### src/rtl/project_pkg.sv
// Shared types and default sizing for the matrix stream ALU.
//   op_code_t : operation select carried on the op_code port
//   state_t   : matrix_stream_alu controller states
//   DEF_*     : default element width, matrix dimension and accumulator width
package project_pkg;

    localparam int unsigned DEF_ELEM_W  = 8;
    localparam int unsigned DEF_MAX_DIM = 5;
    localparam int unsigned DEF_ACC_W   = 24;

    typedef enum logic [2:0] {
        OP_ADD        = 3'd0,
        OP_SUB        = 3'd1,
        OP_SCALAR_MUL = 3'd2,
        OP_TRANSPOSE  = 3'd3,
        OP_MAT_MUL    = 3'd4
    } op_code_t;

    typedef enum logic [1:0] {
        ST_IDLE = 2'd0,
        ST_CALC = 2'd1,
        ST_OUT  = 2'd2,
        ST_DONE = 2'd3
    } state_t;

endpackage

### src/rtl/elem_narrow.sv
// Narrows a signed ACC_W accumulator value to an ELEM_W result element.
// Build option: MATRIX_STREAM_ALU_SAT_EN defined -> clamp to the signed ELEM_W
// range; undefined -> keep the low ELEM_W bits (two's-complement wrap).
//   acc_i  : signed accumulator value
//   elem_c : narrowed element (combinational)
module elem_narrow #(
    parameter int unsigned ACC_W  = 24,
    parameter int unsigned ELEM_W = 8
) (
    input  logic [ACC_W-1:0]  acc_i,
    output logic [ELEM_W-1:0] elem_c
);

`ifdef MATRIX_STREAM_ALU_SAT_EN
    // Value fits when every bit from the element sign bit upward agrees.
    logic [ACC_W-ELEM_W:0] top_bits;
    assign top_bits = acc_i[ACC_W-1:ELEM_W-1];

    always_comb begin
        elem_c = acc_i[ELEM_W-1:0];
        if (!((&top_bits) || (~|top_bits))) begin
            elem_c = {acc_i[ACC_W-1], {(ELEM_W-1){~acc_i[ACC_W-1]}}};
        end
    end
`else
    logic unused_hi;
    assign unused_hi = ^acc_i[ACC_W-1:ELEM_W];
    assign elem_c    = acc_i[ELEM_W-1:0];
`endif

endmodule

### src/rtl/matrix_stream_alu.sv
// Streaming matrix ALU: ADD, SUB, SCALAR_MUL, TRANSPOSE and MAT_MUL on small
// signed matrices, one shared multiplier, results streamed out element by
// element (row by row, column inner) over a valid/ready handshake.
// Operands are row-major with a fixed stride of MAX_DIM: element (r,c) sits at
// bits [(r*MAX_DIM+c)*ELEM_W +: ELEM_W].
// Build option: MATRIX_STREAM_ALU_SAT_EN selects saturating narrowing.
// Ports:
//   clk, rst_n                     : clock, async active-low reset
//   start, abort                   : request / cancel
//   op_code, a_/b_rows/cols        : operation and operand shapes
//   mat_a, mat_b, scalar           : operands (stable while busy)
//   out_valid/ready/data/row/col/last : result stream
//   busy, done, error_flag, cycle_cnt : status
module matrix_stream_alu
    import project_pkg::*;
#(
    parameter int unsigned ELEM_W  = DEF_ELEM_W,
    parameter int unsigned MAX_DIM = DEF_MAX_DIM,
    parameter int unsigned ACC_W   = DEF_ACC_W
) (
    input  logic                              clk,
    input  logic                              rst_n,
    input  logic                              start,
    input  logic                              abort,
    input  op_code_t                          op_code,
    input  logic [$clog2(MAX_DIM+1)-1:0]      a_rows,
    input  logic [$clog2(MAX_DIM+1)-1:0]      a_cols,
    input  logic [$clog2(MAX_DIM+1)-1:0]      b_rows,
    input  logic [$clog2(MAX_DIM+1)-1:0]      b_cols,
    input  logic [MAX_DIM*MAX_DIM*ELEM_W-1:0] mat_a,
    input  logic [MAX_DIM*MAX_DIM*ELEM_W-1:0] mat_b,
    input  logic [ELEM_W-1:0]                 scalar,
    output logic                              out_valid,
    input  logic                              out_ready,
    output logic [ELEM_W-1:0]                 out_data,
    output logic [$clog2(MAX_DIM)-1:0]        out_row,
    output logic [$clog2(MAX_DIM)-1:0]        out_col,
    output logic                              out_last,
    output logic                              busy,
    output logic                              done,
    output logic                              error_flag,
    output logic [31:0]                       cycle_cnt
);

    localparam int unsigned DIM_W = $clog2(MAX_DIM+1);
    localparam int unsigned IDX_W = $clog2(MAX_DIM);

    function automatic logic dim_ok(input logic [DIM_W-1:0] d);
        return (d != '0) && (d <= DIM_W'(MAX_DIM));
    endfunction

    state_t                    state_q, state_d;
    op_code_t                  op_q, op_d;
    logic [IDX_W-1:0]          row_q, row_d, col_q, col_d, k_q, k_d;
    logic [IDX_W-1:0]          row_last_q, row_last_d, col_last_q, col_last_d;
    logic [IDX_W-1:0]          k_last_q, k_last_d;
    logic signed [ACC_W-1:0]   acc_q, acc_d;
    logic [ELEM_W-1:0]         out_data_q, out_data_d;
    logic                      out_valid_q, out_valid_d, out_last_q, out_last_d;
    logic                      busy_q, busy_d, done_q, done_d, error_q, error_d;
    logic [31:0]               cycle_cnt_q, cycle_cnt_d;

    logic                      legal_c;
    logic [DIM_W-1:0]          res_rows_c, res_cols_c;
    logic signed [ELEM_W-1:0]  a_arr [MAX_DIM][MAX_DIM];
    logic signed [ELEM_W-1:0]  b_arr [MAX_DIM][MAX_DIM];
    logic signed [ELEM_W-1:0]  ea_c, eb_c, mul_rhs_c;
    logic signed [ACC_W-1:0]   product_c, term_c, sum_c;
    logic [ELEM_W-1:0]         narrow_c;

    // Operand legality and result shape for the request on the inputs.
    always_comb begin
        legal_c    = dim_ok(a_rows) && dim_ok(a_cols);
        res_rows_c = a_rows;
        res_cols_c = a_cols;
        case (op_code)
            OP_ADD, OP_SUB: legal_c = legal_c && dim_ok(b_rows) && dim_ok(b_cols)
                                      && (a_rows == b_rows) && (a_cols == b_cols);
            OP_SCALAR_MUL: begin end
            OP_TRANSPOSE: begin
                res_rows_c = a_cols;
                res_cols_c = a_rows;
            end
            OP_MAT_MUL: begin
                legal_c    = legal_c && dim_ok(b_rows) && dim_ok(b_cols) && (a_cols == b_rows);
                res_cols_c = b_cols;
            end
            default: legal_c = 1'b0;
        endcase
    end

    // Unpack the flat operand buses into 2-D element arrays.
    always_comb begin
        for (int r = 0; r < int'(MAX_DIM); r++) begin
            for (int c = 0; c < int'(MAX_DIM); c++) begin
                a_arr[r][c] = mat_a[(r*int'(MAX_DIM)+c)*int'(ELEM_W) +: ELEM_W];
                b_arr[r][c] = mat_b[(r*int'(MAX_DIM)+c)*int'(ELEM_W) +: ELEM_W];
            end
        end
    end

    // Per-cycle datapath: operand select, shared multiplier, accumulate.
    always_comb begin
        ea_c = a_arr[row_q][col_q];
        eb_c = b_arr[row_q][col_q];
        case (op_q)
            OP_TRANSPOSE: ea_c = a_arr[col_q][row_q];
            OP_MAT_MUL: begin
                ea_c = a_arr[row_q][k_q];
                eb_c = b_arr[k_q][col_q];
            end
            default: begin end
        endcase
        mul_rhs_c = (op_q == OP_SCALAR_MUL) ? $signed(scalar) : eb_c;
        product_c = ACC_W'(ea_c) * ACC_W'(mul_rhs_c);
        case (op_q)
            OP_ADD:       term_c = ACC_W'(ea_c) + ACC_W'(eb_c);
            OP_SUB:       term_c = ACC_W'(ea_c) - ACC_W'(eb_c);
            OP_TRANSPOSE: term_c = ACC_W'(ea_c);
            default:      term_c = product_c;
        endcase
        // acc_q is zero at the first k of every element.
        sum_c = acc_q + term_c;
    end

    elem_narrow #(
        .ACC_W  (ACC_W),
        .ELEM_W (ELEM_W)
    ) u_narrow (
        .acc_i  (sum_c),
        .elem_c (narrow_c)
    );

    // Next-state and output logic.
    always_comb begin
        state_d     = state_q;
        op_d        = op_q;
        row_d       = row_q;
        col_d       = col_q;
        k_d         = k_q;
        row_last_d  = row_last_q;
        col_last_d  = col_last_q;
        k_last_d    = k_last_q;
        acc_d       = acc_q;
        out_data_d  = out_data_q;
        out_valid_d = out_valid_q;
        out_last_d  = out_last_q;
        done_d      = 1'b0;
        error_d     = error_q;
        cycle_cnt_d = cycle_cnt_q;

        case (state_q)
            ST_IDLE: begin
                if (start) begin
                    cycle_cnt_d = '0;
                    if (legal_c) begin
                        state_d    = ST_CALC;
                        error_d    = 1'b0;
                        op_d       = op_code;
                        row_d      = '0;
                        col_d      = '0;
                        k_d        = '0;
                        acc_d      = '0;
                        row_last_d = IDX_W'(res_rows_c - DIM_W'(1));
                        col_last_d = IDX_W'(res_cols_c - DIM_W'(1));
                        k_last_d   = (op_code == OP_MAT_MUL) ? IDX_W'(a_cols - DIM_W'(1)) : '0;
                    end else begin
                        state_d = ST_DONE;
                        error_d = 1'b1;
                        done_d  = 1'b1;
                    end
                end
            end
            ST_CALC: begin
                cycle_cnt_d = cycle_cnt_q + 32'd1;
                if (k_q == k_last_q) begin
                    state_d     = ST_OUT;
                    out_data_d  = narrow_c;
                    out_valid_d = 1'b1;
                    out_last_d  = (row_q == row_last_q) && (col_q == col_last_q);
                    k_d         = '0;
                    acc_d       = '0;
                end else begin
                    acc_d = sum_c;
                    k_d   = k_q + IDX_W'(1);
                end
            end
            ST_OUT: begin
                cycle_cnt_d = cycle_cnt_q + 32'd1;
                if (out_ready) begin
                    out_valid_d = 1'b0;
                    out_last_d  = 1'b0;
                    if (out_last_q) begin
                        state_d = ST_DONE;
                        done_d  = 1'b1;
                    end else begin
                        state_d = ST_CALC;
                        if (col_q == col_last_q) begin
                            col_d = '0;
                            row_d = row_q + IDX_W'(1);
                        end else begin
                            col_d = col_q + IDX_W'(1);
                        end
                    end
                end
            end
            ST_DONE: state_d = ST_IDLE;
            default: state_d = ST_IDLE;
        endcase

        // Abort overrides everything, including a same-cycle start.
        if (abort) begin
            state_d     = ST_IDLE;
            out_valid_d = 1'b0;
            out_last_d  = 1'b0;
            done_d      = 1'b0;
            error_d     = 1'b0;
        end

        busy_d = (state_d == ST_CALC) || (state_d == ST_OUT);
    end

    // State and output registers.
    always_ff @(posedge clk or negedge rst_n) begin
        if (!rst_n) begin
            state_q     <= ST_IDLE;
            op_q        <= OP_ADD;
            row_q       <= '0;
            col_q       <= '0;
            k_q         <= '0;
            row_last_q  <= '0;
            col_last_q  <= '0;
            k_last_q    <= '0;
            acc_q       <= '0;
            out_data_q  <= '0;
            out_valid_q <= 1'b0;
            out_last_q  <= 1'b0;
            busy_q      <= 1'b0;
            done_q      <= 1'b0;
            error_q     <= 1'b0;
            cycle_cnt_q <= '0;
        end else begin
            state_q     <= state_d;
            op_q        <= op_d;
            row_q       <= row_d;
            col_q       <= col_d;
            k_q         <= k_d;
            row_last_q  <= row_last_d;
            col_last_q  <= col_last_d;
            k_last_q    <= k_last_d;
            acc_q       <= acc_d;
            out_data_q  <= out_data_d;
            out_valid_q <= out_valid_d;
            out_last_q  <= out_last_d;
            busy_q      <= busy_d;
            done_q      <= done_d;
            error_q     <= error_d;
            cycle_cnt_q <= cycle_cnt_d;
        end
    end

    assign out_valid  = out_valid_q;
    assign out_data   = out_data_q;
    assign out_row    = row_q;
    assign out_col    = col_q;
    assign out_last   = out_last_q;
    assign busy       = busy_q;
    assign done       = done_q;
    assign error_flag = error_q;
    assign cycle_cnt  = cycle_cnt_q;

endmodule

### config.mk
export PLATFORM = ihp-sg13g2
export DESIGN_NAME = matrix_stream_alu
export DESIGN_NICKNAME = d
export VERILOG_FILES = /design/src/rtl/project_pkg.sv /design/src/rtl/elem_narrow.sv /design/src/rtl/matrix_stream_alu.sv
export SDC_FILE = /design/constraint.sdc
export NUM_CORES = 1
export LEC_CHECK = 0
export ABC_AREA = 1
export BUFFER_PORTS_ARGS = -buffer_cell sg13g2_buf_2
export CAP_MARGIN = 20
export CORE_ASPECT_RATIO = 0.5
export CORE_MARGIN = 20
export CORE_UTILIZATION = 50
export CTS_BUF_LIST = sg13g2_buf_4
export CTS_CLUSTER_DIAMETER = 200
export DETAILED_ROUTE_END_ITERATION = 8
export PLACE_DENSITY_LB_ADDON = 0.1
export RECOVER_POWER = 100
export SLEW_MARGIN = 10
export SYNTH_ARGS = -nofsm -noshare
export SYNTH_HDL_FRONTEND = slang
export SYNTH_SLANG_ARGS = --single-unit
### constraint.sdc
create_clock -name clk -period 3 [get_ports clk]
set_input_delay 0 -clock clk [delete_from_list [all_inputs] [get_ports clk]]
set_output_delay 0 -clock clk [all_outputs]
set_load 0.005 [all_outputs]
# Word level (Yosys, flattened, before mapping)
# Index checks and enable logic that the tools add are counted.
[word_totals] word_cells=175 out_inout_bits=51 ff_bits=92 in_bits=428
[op_classes] multipliers=1 n_reduce_logical=36 eq_ne=26 n_addsub=10 bitwise=3 n_mux=76 n_lt_le_gt_ge=7
[op_table] cell="$bmux 40 s3" n=4
[op_table] cell="$mux 40" n=8
[op_table] cell="$bmux 8 s3" n=5
[op_table] cell="$mux 8" n=12
[op_table] cell="$mux 24" n=3
[op_table] cell="$pmux 24 s3" n=1
[op_table] cell="$pmux 32 s2" n=1
[op_table] cell="$pmux 24 s2" n=1
[op_table] cell="$mux 3" n=11
[op_table] cell="$add 32x1->32 const B" n=1
[op_table] cell="$mux 32" n=1
[op_table] cell="$add 24x24->24" n=1
[op_table] cell="$pmux 3 s2" n=4
[op_table] cell="$eq 3x3->1" n=6
[op_table] cell="$mul 8x8->16" n=1
[op_table] cell="$pmux 8 s2" n=1
[op_table] cell="$reduce_bool 3->1" n=5
[op_table] cell="$mux 1" n=13
[op_table] cell="$eq 3x2->1 const B" n=4
[op_table] cell="$ge 4x4->1 const B" n=3
[op_table] cell="$le 3x3->1 const B" n=4
[op_table] cell="$mux 2" n=6
[op_table] cell="$not 3->4" n=3
[op_table] cell="$logic_and 1x1->1" n=11
[op_table] cell="22 further kinds" n=49

# Logic depth before layout (Yosys ltp)
# Gate-level depths: netlist (run 1).
[depth] ltp_word=14 depth_mapped=43

# Hierarchy
# A second synthesis (run 1) with hierarchy kept.
[unflattened] hier_cells=3144 hier_area_um2=32734.3
[by_module_without_submodules] module="matrix_stream_alu" cells_each=3136 area_each_um2=32676.2 n_inst=1
[by_module_without_submodules] module="elem_narrow" cells_each=8 area_each_um2=58.1 n_inst=1

# Worst setup path before layout (run 1)
# OpenSTA, ideal clock, no wires.
[synth_path] path_type="reg2reg" from="register row_q[0], in the netlist out_row[0]" to="register acc_q[7]" t_arrival_ps=2728 path_stages_with_launch=37 setup_slack_ps=155 synth_period_minus_slack_ps=2845 path_buffers=9 cell_sequence="dfrbpq_1 -> buf_8 -> buf_16 -> inv_8 -> nor2_2 -> buf_8 -> buf_16 -> buf_16 -> buf_16 -> a22oi_1 -> a21o_1 -> o21ai_1 -> nand2_2 -> nand2_1 -> nand2_2 -> nand3_1 -> buf_8 -> nand2_1 -> xor2_1 -> nand2_2 -> nand2_1 -> nand2_2 -> nand3_1 -> buf_2 -> nand3_1 -> nand2_1 -> nand2_2 -> a21oi_1 -> nand3_1 -> nand3_1 -> buf_4 -> nand3_1 -> a21oi_2 -> inv_2 -> nand2_2 -> nand3_1 -> nand2_1"
[synth_between] elab_chain_len=14 elab_cells_between_ends=29
[synth_rtl] item="from (decl)" line="matrix_stream_alu.sv:54" rtl="logic [IDX_W-1:0] row_q, row_d, col_q, col_d, k_q, k_d;"
[synth_rtl] item="from (signal assigned)" line="matrix_stream_alu.sv:245" rtl="row_q <= row_d;"
[synth_rtl] item="$not 3->4 (not written as such) (*)"
[synth_rtl] item="$bmux 40 s3" line="matrix_stream_alu.sv:105" rtl="eb_c = b_arr[row_q][col_q];"
[synth_rtl] item="$mux 40 (not written as such) (2 in series)" line="matrix_stream_alu.sv:105"
[synth_rtl] item="$bmux 8 s3" line="matrix_stream_alu.sv:105"
[synth_rtl] item="$mux 8 (not written as such) (2 in series)" line="matrix_stream_alu.sv:105"
[synth_rtl] item="$mux 8" line="matrix_stream_alu.sv:106" rtl="case (op_q)"
[synth_rtl] item="$mux 8" line="matrix_stream_alu.sv:114" rtl="mul_rhs_c = (op_q == OP_SCALAR_MUL) ? $signed(scalar) : eb_c;"
[synth_rtl] item="$mul 8x8->16" line="matrix_stream_alu.sv:115" rtl="product_c = ACC_W'(ea_c) * ACC_W'(mul_rhs_c);"
[synth_rtl] item="$pmux 24 s3 (*)" line="matrix_stream_alu.sv:116" rtl="case (op_q)"
[synth_rtl] item="$add 24x24->24 (*)" line="matrix_stream_alu.sv:123" rtl="sum_c = acc_q + term_c;"
[synth_rtl] item="$mux 24 (*)" line="matrix_stream_alu.sv:176" rtl="if (k_q == k_last_q) begin"
[synth_rtl] item="$pmux 24 s2 (*)" line="matrix_stream_alu.sv:152" rtl="case (state_q)"
[synth_rtl] item="to (signal assigned)" line="matrix_stream_alu.sv:234" rtl="acc_q <= '0;"
[synth_rtl] item="to (signal assigned)" line="matrix_stream_alu.sv:251" rtl="acc_q <= acc_d;"
[synth_rtl] item="to (decl)" line="matrix_stream_alu.sv:57" rtl="logic signed [ACC_W-1:0] acc_q, acc_d;"
# Every way passes the cells marked *; elsewhere a longest branch is shown, timed or not. The select of a mux whose other input is x is not followed.
# A chain may end at the register's enable or synchronous reset.

# Worst setup path after layout (run 1)
[layout_path] from="register row_q[1], in the netlist out_row[1]" to="register acc_q[6]"
# Same word-level chain as after synthesis.

==> results of run 1 <==
[flip-flops by register name (all words and copies together) (netlist names), 2 cells and up]
signal,count
cycle_cnt,32
acc_q,8
out_data,8
col_last_q,3
k_last_q,3
k_q,3
op_q,3
out_col,3
out_row,3
row_last_q,3
state_q,2
[critical path: cells and delay by family, from the launching register on]
kind,cells,cell delay (ns)
buffers and inverters,9,0.74
AO/OA/AOI/OAI,1,0.05
AND/OR/NAND/NOR,27,2.17
flip-flops,1,0.22
[per-stage QoR]
| stage | setup TNS (ns) | hold WS, ns | util (%) | instance area [um2] |
|---|---|---|---|---|
| 2_1_floorplan | 0 | 0.0970 | - | 27800 |
| 6_report | -1.80 | 0.0286 | 65.0 | 35100 |
| 3_5_place_dp | -1.62 | 0.145 | 60.9 | 32900 |
| 5_1_grt | -4.24 | 0.00108 | 65.0 | 35100 |
| 4_1_cts | -0.821 | 0.00321 | 62.9 | 34000 |
| 3_3_place_gp | -1.31 | 0.146 | 60.9 | 32900 |
[synthesized netlist by cell type, drive strengths merged (5+ instances only)]
cell type	count	area, um2
dfrbpq	76	3720
mux2	7	127
a21o	24	305
and2	6	54.4
o21ai	163	1480
xor2	15	218
nand3	150	1360
nor2	382	2960
nand4	16	174
a21oi	141	1360
and3	5	63.5
nand2b	41	415
nand3b	5	63.5
a22oi	190	2060
nor2b	75	778
nand2	845	6630
inv	187	1170
nor3	34	316
xnor2	39	566
buf	187	3840
[area by class of cell]
cell class / count / area (um2) / share of cell area [%]
inverters: 187 / 1200 / 3.43
flip-flops and latches: 76 / 3730 / 10.6
clock inverters: 4 / 21.8 / 0.0620
clock buffers: 17 / 247 / 0.702
repair buffers: 1028 / 10400 / 29.5
multi-input cells: 2146 / 19600 / 55.7
[repair_timing]
action / CTS / global route
gates cloned: 0 / 0
endpoints found under the hold margin: 17 / 0
pin swaps: 52 / 118
resized for setup: 80 / 176
endpoints found under the setup margin: 10 / 17
hold buffers: 8 / 0
setup buffers: 25 / 49
[layer usage]
metal | vias up | routed length [um] | global-route usage [%]
Metal3 | 1106 | 39600 | 23.5
Metal4 | 23 | 7580 | 0.384
Metal5 | - | 276 | 0.115
Metal2 | 9179 | 47200 | 38.0
Metal1 | 10200 | - | -
[how the worst max path moves through the flow]
stage	start	end
6_report	out_row[1]	acc_q[6]
5_1_grt	out_row[1]	acc_q[6]
4_1_cts	out_row[1]	out_data[7]
3_5_place_dp	out_row[1]	acc_q[6]
3_3_place_gp	out_row[1]	out_data[7]
2_1_floorplan	out_row[0]	acc_q[7]
[cells by family after synthesis]
kind of cell	Yosys count	share of synthesized area, %
buffers and inverters	374	18.1
muxes	7	0.458
xor gates and xnor gates	54	2.82
DFF	76	13.4
and+or+nand+nor	1564	46.3
AOI/OAI and AO/OA	521	18.9
==> metrics, run 1 <==
commonest non-fill, non-tap cells in the layout nand2_1, buf_2, buf_1; die area approximately 77000 um2; post-DR wirelength/cell ~27 um; hold path depth 4; Die Y 207 um; Filler Cell Count between 3000 and 4000; clk buf depth 2; Final Hold Fails 0; FF-to-FF End acc_q[6]; HP Class in -> reg; CP endpoint kind flip-flop; io pins roughly 480; CP max stage cell dfrbpq_2; worst-skew pair later-pin latency about 0.30 ns; ant diodes 0; Worst-Margin Slew about 0.49 ns; hold path start b_cols[2]; Critical Path RT between 3 and 4 ns; Mapped Cells 2596; clock period minus worst slack around 3.3 ns; Max Clock Skew ~0.017 ns; Reg2Reg Depth 37; clk slew on worst S/H paths 0.06 ns; max-fanout violation count 1; status finished with violations; RD Place Congestion 0.540; critical path class reg -> reg; Syn. warnings 1; endpoints failing setup 9; CP Data Arrival Time 3.48 ns; syn avg cell area between 10 and 15 um2; drt first-iter violations between 1500 and 2000; Reg2Reg Setup Slack -0.32 ns; Syn Nets 3024; WHS Endpoint col_last_q[2]; Post-Route WL between 90 and 100 mm; Mapped Area around 28000 um2; max cap viols 0; most numerous cell on the critical path nand3_1; nets ~3900; clock root buffer buf_4; DP Cell Count between 3000 and 4000; post-synth cell types 36; worst slack, placed -0.317 ns; post-route ant nets 0; Tapcells 0; H-tree depth 4; initial antenna violation count 0; routed vias/inst approximately 6; Layout area overhead 26.6%; commonest non-fill, non-tap cell in the layout nand2_1; fraction of layout cells with a size suffix above 1 a little under a third; Slew Limit Fails 0; Crit Path Max Fanout 8; Final HPWL DP ~80 mm; failing checks fanout limit, setup timing; Max-slew headroom 80.3%; Seq cells post-synth between 70 and 80; DR DRC count 0; final cell count without fillers between 3000 and 4000; register area share after synthesis 13.4%; ys flop type dfrbpq_1; Reg-to-Reg Start out_row[1]; post-route worst setup slack -0.324 ns; detailed-route via count between 20000 and 25000; startpoint types flip-flop; fin crit share 111%; # rows 43; total CTS buffers 17; largest net degree at the start of global routing 17; Die W 373 um; core area approximately 54000 um2; Max stage delay on crit path between 0.2 and 0.25 ns; Sink Count 76; GRT Total Usage 15.1%; initial core utilization between 50 and 60%; grt total ovfl 0; number of port buffers 478; CTS tree done; fmax between 300 and 400 MHz; 1st-pass router iterations 4; first-pass GRT wire length approximately 140 mm; vias in the first global route about 19000; RSZ-0062 raised after global routing true
Power of run 1 is not shown: default switching activity piles up to over one toggle a cycle in this logic, so the estimate is an artifact.
==> run 2: changes to the inputs <==
Settings changed: SYNTH_HIERARCHICAL from default to 1.
==> run 2 against run 1 <==
The run still ends with fanout limit, setup timing unresolved. Via count rose by 5.2%. Register-to-register slack got worse by 0.13 ns. Hold slack improved by 0.038 ns. Utilization rose by 4.1 points. Final area rose by 6.5%. Sequential share of layout area fell by 0.63 points. Clock skew rose by 0.0076 ns. Largest cell class unchanged.
==> metrics, run 2 <==
status finished with violations; failing checks fanout limit, setup timing; WHS Endpoint row_last_q[2]; Crit Path Max Fanout 4 (-4); post-DR wirelength/cell 25.8 um (-5.9%); Metal3 Wirelength 36.7 mm (-7.4%); # rows 43 (unchanged); clock root buffer buf_4; endpoints failing setup 12 (+3); CP Data Arrival Time 3.65 ns (+0.17 ns); H-tree depth 4 (unchanged); post-route ant nets 0 (unchanged); first-pass GRT wire length 141 mm (+3.1%); io pins 479 (unchanged); post-route worst setup slack -0.458 ns (-0.134 ns); vias in the first global route 20300 (+4.5%); largest net degree at the start of global routing 17 (unchanged); Max stage delay on crit path 0.24 ns (+0.02 ns); max cap viols 0 (unchanged); 1st-pass router iterations 5 (+1); startpoint types flip-flop; critical path class reg -> reg; Max-slew headroom 77.1% (-3.2 points); number of port buffers 478 (unchanged); most numerous cell on the critical path nand3_1; Mapped Cells 2691 (+3.7%); hold path start a_rows[2]; die area 77200 um2 (about the same); GRT Total Usage 15.6% (+0.54 points); RSZ-0062 raised after global routing true; fin crit share 115% (+4.5 points); syn avg cell area 10.3 um2 (-3.4%); Slew Limit Fails 0 (unchanged); nets 4161 (+7.1%); FF-to-FF End out_data[7]; wl on Metal2 50.6 mm (+7.0%); hold path depth 5 (+1); routed vias/inst 5.76 (-2.9%); Mapped Area 27800 um2 (about the same); Metal4 WL 9.12 mm (+20%); worst-skew pair later-pin latency 0.33 ns (+0.03 ns); ant diodes 0 (unchanged); total CTS buffers 17 (unchanged); commonest non-fill, non-tap cell in the layout nand2_1; Layout area overhead 34.6%; core area 54100 um2 (+0.14%); commonest non-fill, non-tap cells in the layout nand2_1, buf_1, buf_2; initial core utilization 51.3% (about the same); Syn Nets 3119 (+3.1%); Die Y 207 um (about the same); Critical Path RT 3.19 ns (+0.03 ns); fmax 289 MHz (-3.9%); Worst-Margin Slew 0.573 ns (+0.0799 ns); CP bufs+invs 8 (-1); detailed-route via count 21600 (+5.2%); DP Cell Count 3538 (+5.2%); fraction of layout cells with a size suffix above 1 29.8% (-1.3 points); Sink Count 76 (unchanged); HP Class in -> reg; Syn. warnings 4 (+3); max-fanout violation count 1 (unchanged); CP max stage cell dfrbpq_2; Reg2Reg Setup Slack -0.46 ns (-0.13 ns); Post-Route WL 96.5 mm (+1.9%); clock period minus worst slack 3.46 ns (+0.134 ns); family with the most delay on the worst path simple AND/OR/NAND/NOR gates; RD Place Congestion 0.557 (+3.2%); Final Hold Fails 0 (unchanged); clk buf depth 2 (unchanged); DR DRC count 0 (unchanged); CTS tree done; Die W 373 um (about the same); Tapcells 0 (unchanged); Reg2Reg Depth 35 (-5.4%); final cell count without fillers 3746 (+8.3%); CP endpoint kind flip-flop; Max Clock Skew 0.0248 ns (+0.00756 ns); Reg-to-Reg Start out_row[0]; drt first-iter violations 1736 (+5.2%); max FFs per register 32 (unchanged); initial antenna violation count 0 (unchanged); clk slew on worst S/H paths 0.07 ns (about the same); Final HPWL DP 80.2 mm (+0.15%); grt total ovfl 0 (unchanged)
[run 2: worst max-delay path by stage]
stage | startpoint | to | cells past startpoint
floorplan | state_q[1] | cycle_cnt[31] | 65
global placement | out_col[0] | acc_q[7] | 38
detailed placement | out_col[0] | out_data[7] | 35
CTS | out_row[0] | acc_q[6] | 35
global route | out_col[0] | out_data[7] | 39
finish | out_row[0] | out_data[7] | 35
[run 2: layout make-up]
type,count,area [um2]
Multi-Input combinational cell,2230,20000
Fill cell,3056,16700
Timing Repair Buffer,1232,12100
Sequential cell,76,3740
Inverter,176,1180
Clock buffer,17,247
Clock inverter,15,81.6
[run 2: metrics by stage]
stage	util [%]	cell area, um2	setup slack [ns]	hold WS [ns]	TNS (ns)
global route	69.1	37400	-0.726	0.00382	-7.34
global placement	63.6	34400	-0.353	0.164	-2.01
floorplan	-	27900	-0.0614	0.0970	-0.121
finish	69.1	37400	-0.458	0.0664	-3.18
CTS	67.3	36500	-0.302	0.0120	-1.66
detailed placement	63.6	34400	-0.483	0.163	-2.88
[run 2: layer usage]
layer,up-vias,part of all wire (%),track usage [%]
Metal1,10800,-,-
Metal2,9579,52,41.2
Metal3,1168,38,22.3
Metal4,28,9.4,1.36
Metal5,-,0.20,0
[run 2: tightest hold or removal path: stages]
cell and delay [ns]:
buf_2 0.09, nand2_1 0.05, o21ai_1 0.06, xor2_1 0.09, a21oi_1 0.06
[run 2: timing repair]
| action | in CTS | in global routing |
|---|---|---|
| cloned | 0 | 0 |
| hold endpoints to repair | 21 | 0 |
| pin swaps | 79 | 104 |
| setup buffers | 119 | 58 |
| hold buffers | 18 | 0 |
| resized for setup | 137 | 154 |
| endpoints found under the setup margin | 12 | 24 |
Power of run 2 is left out for the same reason.
==> run 3: changes to the inputs <==
Settings changed: ABC_AREA 1 to default.
==> run 3 against run 2 <==
The run still ends with fanout limit, setup timing unresolved. Clock skew decreased by 0.0081 ns. Die area grew 1.9%. Utilization decreased by 4.1 points. Worst setup slack got worse by 0.21 ns. Register-to-register slack worse by 0.21 ns. Critical path type unchanged. Critical endpoint is now out_data[6]. Highest routed layer unchanged.
==> metrics, run 3 <==
initial core utilization 51.9% (+0.60 points); total CTS buffers 17 (unchanged); storage element area 3730 um2 (-0.19%); HP Class in -> reg; ant diodes 0 (unchanged); post-route worst setup slack -0.667 ns (-0.208 ns); Syn. warnings 4 (unchanged); Layout area overhead 25.1%; CP endpoint kind flip-flop; detailed-route via count 19100 (-12%); Worst-Margin Slew 0.492 ns (-0.0815 ns); fraction of layout cells with a size suffix above 1 24.8% (-5.0 points); Max-slew headroom 80.4% (+3.3 points); 1st-pass router iterations 5 (unchanged); commonest non-fill, non-tap cell in the layout buf_2; max cap viols 0 (unchanged); clk buf depth 2 (unchanged); wl on Metal2 47.7 mm (-5.6%); clock root buffer buf_4; RD Place Congestion 0.660 (+19%); clk slew on worst S/H paths 0.06 ns (about the same); routed vias/inst 6.56 (+14%); io pins 479 (unchanged); first-pass GRT wire length 144 mm (+2.4%); Filler Cell Count 3058 (+0.065%); Die W 377 um (+0.97%); max FFs per register 32 (unchanged); Mapped Cells 2030 (-25%); Crit Path Max Fanout 7 (+3); GRT Total Usage 16.0% (+0.37 points); worst-skew pair later-pin latency 0.29 ns (-0.04 ns); startpoint types flip-flop; status finished with violations; commonest non-fill, non-tap cells in the layout buf_2, buf_1, mux2_1; core area 54700 um2 (+1.0%); Reg-to-Reg Start k_q[1]; vias in the first global route 18900 (-6.9%); DR DRC count 0 (unchanged); number of port buffers 478 (unchanged); Multi-input gate area 20500 um2 (+2.4%); Metal3 Wirelength 45.1 mm (+23%); Reg2Reg Setup Slack -0.67 ns (-0.21 ns); Max Clock Skew 0.0167 ns (-0.00808 ns); # rows 43 (unchanged); Final Hold Fails 0 (unchanged); grt total ovfl 0 (unchanged); Reg2Reg Depth 25 (-29%); fmax 273 MHz (-5.7%); CP Data Arrival Time 3.84 ns (+0.19 ns); hold path start b_cols[2]; endpoints failing setup 12 (unchanged); largest net degree at the start of global routing 17 (unchanged); Die Y 209 um (+0.88%); drt first-iter violations 1348 (-22%); Slew Limit Fails 0 (unchanged); Final HPWL DP 87.5 mm (+9.1%); max-fanout violation count 1 (unchanged); fin crit share 122% (+6.9 points); Metal4 WL 5.82 mm (-36%); failing checks fanout limit, setup timing; CTS tree done; hold path depth 4 (-1); post-DR wirelength/cell 34.7 um (+35%); nets 3324 (-20%); syn avg cell area 14.0 um2 (+35%); Util after Layout 65.0% (-4.1 points); initial antenna violation count 0 (unchanged); Post-Route WL 101 mm (+4.6%); die area 78600 um2 (+1.9%); Mapped Area 28400 um2 (+2.2%); Sink Count 76 (unchanged); RSZ-0062 raised after global routing true; Tapcells 0 (unchanged); Syn Nets 2458 (-21%); WHS Endpoint col_last_q[2]; FF-to-FF End out_data[6]; clock period minus worst slack 3.67 ns (+0.208 ns); post-route ant nets 0 (unchanged); Critical Path RT 3.17 ns (-0.02 ns); Top Layer Used Metal5; critical path class reg -> reg; H-tree depth 4 (unchanged)
[run 3: changes by cell type in the layout (fill, tap and decap cells not counted), moves of 44 or more]
cell	delta
nand2_1	-588
mux2_1	+241
nand2_2	-208
nor2_1	-206
inv_1	-80
buf_1	-75
nor2_2	-71
mux4_1	+70
and2_1	+61
a22oi_1	-60
nand4_1	+47
xnor2_1	+46
a221oi_1	+44
[run 3: repair_timing]
item,4_1_cts,5_1_grt
endpoints found under the setup margin,16,18
pin swaps,48,39
gates resized for setup,34,23
endpoints found under the hold margin,17,2
hold buffers,8,1
setup buffers,20,17
[run 3: area by class of cell]
cell class              count  share of cell area, %
multi-input cells        1627                   57.8
inverters                  45                  0.730
repair buffers           1129                   30.1
clock buffers              17                  0.695
clock inverters            14                  0.215
flip-flops and latches     76                   10.5
[run 3: worst max-delay path, stage by stage, from the launching register on]
cell      delay [ns]
dfrbpq_1        0.20
buf_8           0.10
buf_8           0.08
nor2_2          0.04
and2_1          0.15
buf_4           0.13
a22oi_1         0.08
nand4_1         0.17
a221oi_1        0.44
buf_2           0.19
and2_2          0.18
a21oi_2         0.06
xnor2_1         0.10
xnor2_1         0.14
xnor2_1         0.19
xnor2_1         0.18
buf_1           0.11
nand2b_1        0.06
a221oi_1        0.19
buf_1           0.12
xnor2_1         0.06
o21ai_1         0.12
nand2_1         0.11
nor2b_2         0.11
xnor2_1         0.11
mux2_1          0.12
[run 3: worst max path at each step]
stage | start | to | slack (ns) | depth (start not counted)
final | k_q[1] | out_data[6] | -0.67 | 25
after global routing | out_row[1] | out_data[6] | -0.86 | 24
after CTS | out_row[1] | out_data[6] | -0.56 | 23
after detailed placement | out_row[1] | acc_q[7] | -0.82 | 25
after global placement | out_row[1] | acc_q[7] | -0.64 | 23
after floorplan | cycle_cnt[0] | cycle_cnt[31] | -0.21 | 31
[run 3: through the flow]
| step | cells | cell area, um2 | TNS (ns) | setup slack [ns] | hold WS, ns |
|---|---|---|---|---|---|
| floorplan | 2030 | 28600 | -0.783 | -0.209 | 0.0970 |
| global placement | 2835 | 34700 | -4.53 | -0.635 | 0.177 |
| detailed placement | 2837 | 34700 | -7.09 | -0.815 | 0.179 |
| CTS | 2895 | 35500 | -4.08 | -0.560 | 0.00887 |
| global route | 2908 | 35500 | -7.92 | -0.861 | 0.0276 |
| finish | 2908 | 35500 | -4.93 | -0.667 | 0.0525 |
[run 3: layer usage]
layer	global-route usage, %	up-vias
Metal1	-	9199
Metal3	26.5	1006
Metal2	36.9	8777
Metal4	0.636	107
Metal5	1.18	-
Power of run 3 is left out for the same reason.
